`src/rtl/uut_1_fcs_ctl.sv`:
```
// Frame sequencer for the FCS check datapath: forwards framed bytes, waits for the checker verdict.
// Optional FCS_CTL_STATS_EN builds the frame/bad-frame counters (tied to 0 otherwise).
module uut_1_fcs_ctl #(
  parameter int MIN_LEN = 64,
  parameter int MAX_LEN = 1518,
  parameter int TMO     = 15,
  parameter int LEN_W   = 16
) (
  input  logic             pclk_i,
  input  logic             rstn_i,
  input  logic [7:0]       s_data_i,
  input  logic             s_sof_i,
  input  logic             s_eof_i,
  input  logic             s_val_i,
  output logic             s_rdy_o,
  output logic [7:0]       d_data_o,
  output logic             d_sof_o,
  output logic             d_eof_o,
  output logic             d_stb_o,
  input  logic [31:0]      c_res_i,
  input  logic [31:0]      c_exp_i,
  input  logic             c_val_i,
  output logic             st_val_o,
  output logic             st_ok_o,
  output logic [LEN_W-1:0] st_len_o,
  output logic [3:0]       st_err_o,
  output logic [LEN_W-1:0] frm_cnt_o,
  output logic [LEN_W-1:0] bad_cnt_o
);

  localparam int TW = $clog2(TMO + 1);

  typedef enum logic [1:0] {
    S_IDLE, S_RUN, S_WAIT, S_REP
  } state_e;

  state_e state_q, state_d;

  logic             acc;
  logic [TW-1:0]    tmo_q, tmo_d;
  logic [LEN_W-1:0] len_q, len_d;
  logic             ok_q, ok_d;
  logic             abt_q, abt_d;
  logic             to_q, to_d;
  logic [7:0]       dd_q, dd_d;
  logic             dsof_q, dsof_d;
  logic             deof_q, deof_d;
  logic             dstb_q, dstb_d;
  logic             sv_q, sv_d;
  logic             sok_q, sok_d;
  logic [LEN_W-1:0] slen_q, slen_d;
  logic [3:0]       serr_q, serr_d;
  logic [3:0]       err;

  assign acc = s_val_i & s_rdy_o;

  always_ff @(posedge pclk_i) begin
    if (!rstn_i) state_q <= S_IDLE;
    else         state_q <= state_d;
  end

  always_comb begin
    state_d = state_q;
    unique case (state_q)
      S_IDLE:
        if (acc && s_sof_i)
          state_d = s_eof_i ? S_WAIT : S_RUN;
      S_RUN:
        if (acc && (s_sof_i || s_eof_i))
          state_d = S_WAIT;
      S_WAIT:
        if (c_val_i || tmo_q == TW'(TMO - 1))
          state_d = S_REP;
      default:
        state_d = S_IDLE;
    endcase
  end

  // Error vector as reported; runt/giant judged on the final length.
  assign err = {abt_q, to_q,
                len_q > LEN_W'(MAX_LEN),
                len_q < LEN_W'(MIN_LEN)};

  always_comb begin
    s_rdy_o = (state_q == S_IDLE) || (state_q == S_RUN);
    tmo_d   = tmo_q;
    len_d   = len_q;
    ok_d    = ok_q;
    abt_d   = abt_q;
    to_d    = to_q;
    dd_d    = 8'h00;
    dsof_d  = 1'b0;
    deof_d  = 1'b0;
    dstb_d  = 1'b0;
    sv_d    = 1'b0;
    sok_d   = sok_q;
    slen_d  = slen_q;
    serr_d  = serr_q;
    unique case (state_q)
      S_IDLE: begin
        if (acc && s_sof_i) begin
          dstb_d = 1'b1;
          dsof_d = 1'b1;
          deof_d = s_eof_i;
          dd_d   = s_data_i;
          len_d  = LEN_W'(1);
          tmo_d  = '0;
          ok_d   = 1'b0;
          abt_d  = 1'b0;
          to_d   = 1'b0;
        end
      end
      S_RUN: begin
        if (acc) begin
          dstb_d = 1'b1;
          if (s_sof_i) begin
            deof_d = 1'b1;
            abt_d  = 1'b1;
          end else begin
            deof_d = s_eof_i;
            dd_d   = s_data_i;
            if (len_q != '1) len_d = len_q + 1'b1;
          end
        end
      end
      S_WAIT: begin
        tmo_d = tmo_q + 1'b1;
        if (c_val_i) begin
          ok_d = (c_res_i == c_exp_i);
        end else if (tmo_q == TW'(TMO - 1)) begin
          ok_d = 1'b0;
          to_d = 1'b1;
        end
      end
      default: begin
        sv_d   = 1'b1;
        sok_d  = ok_q;
        slen_d = len_q;
        serr_d = err;
      end
    endcase
  end

  always_ff @(posedge pclk_i) begin
    if (!rstn_i) begin
      tmo_q  <= '0;
      len_q  <= '0;
      ok_q   <= 1'b0;
      abt_q  <= 1'b0;
      to_q   <= 1'b0;
      dd_q   <= 8'h00;
      dsof_q <= 1'b0;
      deof_q <= 1'b0;
      dstb_q <= 1'b0;
      sv_q   <= 1'b0;
      sok_q  <= 1'b0;
      slen_q <= '0;
      serr_q <= 4'h0;
    end else begin
      tmo_q  <= tmo_d;
      len_q  <= len_d;
      ok_q   <= ok_d;
      abt_q  <= abt_d;
      to_q   <= to_d;
      dd_q   <= dd_d;
      dsof_q <= dsof_d;
      deof_q <= deof_d;
      dstb_q <= dstb_d;
      sv_q   <= sv_d;
      sok_q  <= sok_d;
      slen_q <= slen_d;
      serr_q <= serr_d;
    end
  end

  assign d_data_o = dd_q;
  assign d_sof_o  = dsof_q;
  assign d_eof_o  = deof_q;
  assign d_stb_o  = dstb_q;
  assign st_val_o = sv_q;
  assign st_ok_o  = sok_q;
  assign st_len_o = slen_q;
  assign st_err_o = serr_q;

`ifdef FCS_CTL_STATS_EN
  logic [LEN_W-1:0] frm_q, frm_d;
  logic [LEN_W-1:0] bad_q, bad_d;

  always_comb begin
    frm_d = frm_q;
    bad_d = bad_q;
    if (state_q == S_REP) begin
      frm_d = frm_q + 1'b1;
      if (!ok_q || err != 4'h0) bad_d = bad_q + 1'b1;
    end
  end

  always_ff @(posedge pclk_i) begin
    if (!rstn_i) begin
      frm_q <= '0;
      bad_q <= '0;
    end else begin
      frm_q <= frm_d;
      bad_q <= bad_d;
    end
  end

  assign frm_cnt_o = frm_q;
  assign bad_cnt_o = bad_q;
`else
  assign frm_cnt_o = '0;
  assign bad_cnt_o = '0;
`endif

endmodule

```
`config.mk`:
```
export PLATFORM = ihp-sg13g2
export DESIGN_NAME = uut_1_fcs_ctl
export DESIGN_NICKNAME = d
export VERILOG_FILES = /design/src/rtl/uut_1_fcs_ctl.sv
export SDC_FILE = /design/constraint.sdc
export NUM_CORES = 1
export LEC_CHECK = 0
export BUFFER_PORTS_ARGS = -buffer_cell sg13g2_buf_2
export CORE_UTILIZATION = 50
export DETAILED_ROUTE_END_ITERATION = 8
export PLACE_DENSITY = 0.86
export SYNTH_ARGS = -nofsm -noshare
export SYNTH_HDL_FRONTEND = slang
export SYNTH_SLANG_ARGS = --single-unit
```
`constraint.sdc`:
```
create_clock -name pclk_i -period 1.9 [get_ports pclk_i]
set_clock_uncertainty 0.2 [all_clocks]
set_input_delay 0 -clock pclk_i [delete_from_list [all_inputs] [get_ports pclk_i]]
set_output_delay 0 -clock pclk_i [all_outputs]
set_load 0.02 [all_outputs]
```
==> results.tsv, run 1 <==
metric	value	unit
outcome	finished, violations left	
violations	fanout limit	
syn_inst	375	
synthFlopType	dfrbpq_1	
synthTopCellsByArea	dfrbpq_1 49%, a21oi_1 8.1%, nand2_1 6.4%	
period_minus_slack	1.86	ns
drt_iter0_drc	209	
placement_rows	28	
post-dp-hpwl	10700	µm
diodes	0	
slew_headroom	88.6	%
cp_slowest_cell	dlygate4sd3_1	
numCtsBuffers	17	
worstPathArrival	1.86	ns
cp_top_family	buffers and inverters	
ys_types	33	
max_freq	539	MHz
fin_nets	680	
cts_tree	built	
worstMarginPinSlew	0.285	ns
critPathMaxStageDelay	0.40	ns
num_vias	3190	
power_leakage	253	nW
regArea	0.00284	mm²
hold_path_class	in2reg	
maxCapViolCount	0	
synthTopCellsByCount	58 x dfrbpq_1, 52 x a21oi_1, 51 x nand2_1	
drc	0	
fp.dieH	143	µm
drt_wl_total	13400	µm
path_max_fanout	1	
end_kind	flop	
htree_levels	4	
yosysTopAreaCellShare	48.8	%
clk_path_buf_depth	2	
routed_via_density	5.26	
rsz0062_at_grt	no	
grt_first_pass_wirelength	20700	µm
io_pins	144	
final-setup-viol-count	0	
syn2layout_area_growth	41.4	%
synth_seq_area_share	48.8	%
synth_top_area_cell	dfrbpq_1	
cpMostUsedCell	dlygate4sd3_1	
slew_viol_final	0	
layout-drive-gt1-share	22.4	%
numClockSinks	58	
dieWidth	143	µm
grt_max_degree	17	
powerDensity	361	mW/mm²
pre_cts_slack	0.111	ns
fin_util	72.3	%
antenna_found_initial	0	
final-hold-violation-count	0	
finalSetupTns	0	ns
ant_nets	0	
multi_input_area	0.00251	mm²
grt_usage	9.10	%
timing.final.ws_setup	0.0435	ns
critPathLaunchType	input port	
fin_crit_sh	97.7	%
start_util	51.1	%
drt_pass1_iterations	4	
grt_pass1_vias	3245	
yosysMostFrequentCell	dfrbpq_1	
coreArea	0.0114	mm²
ys_seq_elements	58	
synth.avg_cell_area	15.5	µm²
fanout_violations	1	
dieArea	0.0204	mm²
clk_latency	0.33	ns
irDropWorstVdd	4.49	mV
fill_cells	511	
crit_type	in2reg	
wl_per_cell	22.2	µm
routabilityCongestion	0.574	
n_tap_cell	0	
finalPower	2.97	mW
portBuffers	111	
netlist_area	0.00582	mm²
worst-path-buf-inv	5	
cp.required	1.91	ns
cts_root_buf	buf_4	
crit_chain	dlygate4sd3_1 > buf_2 > xnor2_1 > dlygate4sd3_1 > nand4_1 > dlygate4sd3_1 > o21ai_1 > dlygate4sd3_1	
clk_pin_slew_worst_paths	0.03	ns
ys_warn_count	1	
grt_overflow	0	
## cell families (layout without fill, tap and decap cells)
kind of cell              count (synthesis)  count (layout)  synth area share, %
other                                     2              90                0.250
buffers and inverters                    62             205                 8.05
muxes                                     2               2                0.655
and+or+nand+nor                         140             140                 21.5
xor gates and xnor gates                 34              34                 8.48
DFF                                      58              58                 48.8
AOI/OAI and AO/OA                        77              77                 12.2
## per-layer routing
metal	vias to the layer above	GRT usage (%)	wire, µm
Metal1	1653	-	-
Metal2	1431	24.1	7240
Metal3	104	13.5	5680
Metal4	2	0	516
Metal5	-	0	4
## final timing paths
path	end	slack, ns	depth (start not counted)	start
setup / recovery	ok_q	0.04	8	c_exp_i[10]
hold / removal	st_err_o[1]	0.08	4	rstn_i
setup reg to reg	ok_q	0.15	7	state_q[0]
hold reg to reg	st_len_o[3]	0.10	2	st_len_o[3]
## cell type report
type,instances,area share (%)
clock buffers,17,4.76
clock inverters,6,0.397
inverters,16,1.06
multi-input cells,253,30.5
flip-flops and latches,58,34.5
tie cells,90,7.94
repair buffers,166,20.8
## worst reg2reg max path: cells and delay by family, from the launching register on
| kind | cells | stage delay (ns) |
|---|---|---|
| AO/OA/AOI/OAI | 1 | 0.12 |
| buffers and inverters | 2 | 0.53 |
| AND/OR/NAND/NOR | 4 | 0.56 |
| flip-flops | 1 | 0.21 |
## sequential cells by signal, indices dropped and copies added (netlist names)
name,flops
st_len_o,16
st_err_o,4
st_ok_o,1
d_eof_o,1
to_q,1
tmo_q,4
ok_q,1
st_val_o,1
d_sof_o,1
abt_q,1
len_q,16
d_data_o,8
d_stb_o,1
state_q,2
## cells in the final DEF (no fill, tap or decap)
cell type	instances
a21oi_1	51
nor4_2	2
o21ai_1	22
or4_2	1
nand3b_1	5
buf_2	112
buf_8	16
nand3_1	5
and4_1	1
a22oi_1	1
tielo	32
and2_1	10
inv_1	22
nor2b_2	2
nor3_1	4
a221oi_1	1
nor2b_1	2
dfrbpq_1	58
a21o_1	1
mux2_1	1
a21oi_2	1
xor2_1	15
dlygate4sd3_1	33
or2_1	1
nand4_1	20
buf_4	1
tiehi	58
and3_1	4
nor4_1	5
nand2b_1	4
mux2_2	1
xnor2_1	19
buf_1	21
nor2_1	22
nand2_1	51
or4_1	1
## timing repair
item,4_1_cts,5_1_grt
hold endpoints to repair,32,0
hold buffers,33,0
setup endpoints to repair,0,7
gates resized for setup,0,3
setup buffers,0,2
## stage by stage
| step | instances | hold WS (ns) | cell area (µm²) |
|---|---|---|---|
| finish | 606 | 0.0848 | 8230 |
| global route | 606 | 0.0740 | 8230 |
| CTS | 604 | 0.0707 | 8190 |
| detailed placement | 548 | -0.0477 | 7230 |
| global placement | 548 | -0.0498 | 7230 |
| floorplan | 463 | -0.113 | 6460 |
## power breakdown
group / switching [mW] / internal [mW]
Clock: 0.355 / 0.642
Combinational: 0.152 / 0.134
Sequential: 0.00986 / 1.68
Total: 0.517 / 2.46
Note: power is estimated with default switching activity, not from simulation.
==> run 2: changes to the inputs <==
--- a/config.mk
+++ b/config.mk
@@ -6,6 +6,7 @@
 export NUM_CORES = 1
 export LEC_CHECK = 0
 export BUFFER_PORTS_ARGS = -buffer_cell sg13g2_buf_2
+export CORE_MARGIN = 20
 export CORE_UTILIZATION = 50
 export DETAILED_ROUTE_END_ITERATION = 8
 export PLACE_DENSITY = 0.86
==> run 2 against run 1 <==
Effect of this change: the flow still finishes with violations (fanout limit); total power up 1.4%; critical path depth down 1; wire length up 24%; die area up 7.1%.
==> results.tsv, run 2 (synthesized netlist as in run 1, its figures left out) <==
metric	value	unit
worstMarginPinSlew	0.364	ns
p_seq_share	56.1	%
r2r_slack	0.07	ns
drt_iter0_drc	281	
grt_overflow	0	
numCtsBuffers	17	
violations	fanout limit	
syn2layout_area_growth	41.6	%
power_leakage	237	nW
hold_path_class	in2reg	
maxCapViolCount	0	
dieWidth	148	µm
fin_area	0.00824	mm²
fanout_violations	1	
placement_rows	27	
htree_levels	4	
routabilityCongestion	0.653	
cpMostUsedCell	buf_2	
clk_latency	0.33	ns
layout-drive-gt1-share	22.8	%
final_cell_mix	115 x buf_2, 58 x dfrbpq_1, 58 x tiehi	
grt_first_pass_wirelength	24700	µm
num_vias	3430	
slew_headroom	85.5	%
final-setup-viol-count	0	
p_switching	555	µW
irDropWorstVdd	4.27	mV
ant_nets	0	
start_util	53.0	%
path_max_fanout	8	
numClockSinks	58	
portBuffers	111	
final-hold-violation-count	0	
wl_per_cell	27.5	µm
drc	0	
finalSetupTns	0	ns
crit_type	reg2reg	
drt_wl_total	16600	µm
antenna_found_initial	0	
pre_cts_slack	0.116	ns
switching_share	18.4	%
powerDensity	366	mW/mm²
grt_max_degree	17	
max_freq	547	MHz
routed_via_density	5.66	
grt_usage	10.4	%
slew_viol_final	0	
crit_chain	nand4_1 > buf_2 > nor4_2 > a21o_1 > buf_2 > or4_2 > a21oi_1	
post-dp-hpwl	11000	µm
layout_commonest_cell	buf_2	
worstPathArrival	1.83	ns
clk_pin_slew_worst_paths	0.03	ns
timing.final.ws_setup	0.0710	ns
cts_root_buf	buf_4	
period_minus_slack	1.83	ns
diodes	0	
critPathLaunchType	flop	
n_tap_cell	0	
rsz0062_at_grt	no	
multi_input_area	0.00251	mm²
clk_path_buf_depth	2	
regArea	0.00284	mm²
clockPowerShare	33.9	%
critPathMaxStageDelay	0.29	ns
p_comb_share	10.0	%
drt_pass1_iterations	4	
fin_util	75.0	%
end_kind	flop	
fill_cells	445	
outcome	finished, violations left	
cts_tree	built	
fin_nets	680	
fp.dieH	148	µm
cp_slowest_cell	nor4_2	
grt_pass1_vias	3424	
fin_crit_sh	96.3	%
placed_cell_area	0.00722	mm²
p_int	2.46	mW
dieArea	0.0219	mm²
coreArea	0.0110	mm²
cp.required	1.90	ns
io_pins	144	
==> run 2: cell types whose count changed in the layout (fill, tap and decap cells not counted) <==
cell and change:
dlygate4sd3_1 +1, a21oi_2 -1, a21oi_1 +1, buf_1 -4, buf_2 +3
==> run 2: through the flow <==
step | instances | total power, mW | hold WS, ns
after floorplan | 463 | 1.87 | -0.113
after global placement | 546 | 1.93 | -0.0506
after detailed placement | 546 | 1.94 | -0.0493
after CTS | 603 | 2.98 | 0.0814
after global routing | 606 | 3.10 | 0.102
final | 606 | 3.01 | 0.0865
==> run 2: final timing paths <==
| kind | endpoint | cells after the start | startpoint |
|---|---|---|---|
| setup / recovery | len_q[9] | 7 | len_q[6] |
| hold / removal | ok_q | 5 | c_exp_i[2] |
| setup reg to reg | len_q[9] | 7 | len_q[6] |
| hold reg to reg | st_len_o[4] | 2 | st_len_o[4] |
==> run 2: power by group through the flow <==
stage                     Clock [mW]  Sequential [mW]  Combinational, mW
after floorplan                    0             1.71              0.159
after global placement             0             1.70              0.231
after detailed placement           0             1.70              0.237
after CTS                       1.01             1.69              0.278
after global routing            1.08             1.69              0.324
final                           1.02             1.69              0.301
==> run 2: cell type report <==
class,count,area share [%]
flip-flops and latches,58,34.5
multi-input cells,253,30.4
repair buffers,166,20.9
tie cells,90,7.93
clock buffers,17,4.76
inverters,16,1.06
clock inverters,6,0.397
==> run 2: critical path: cells and delay by family, from the launching register on <==
| family | cells | cell delay (ns) |
|---|---|---|
| AO/OA/AOI/OAI | 2 | 0.37 |
| buffers and inverters | 2 | 0.30 |
| flip-flops | 1 | 0.26 |
| AND/OR/NAND/NOR | 3 | 0.56 |
==> run 2: repair_timing <==
item,CTS,global route
hold endpoints to repair,34,0
setup endpoints to repair,0,10
setup buffers,0,3
hold buffers,34,0
gates resized for setup,0,2
==> run 2: layer usage <==
metal	GRT usage (%)	wire, µm
Metal3	15.3	7070
Metal2	26.8	8080
Metal4	1.33	1470
Metal5	0	21
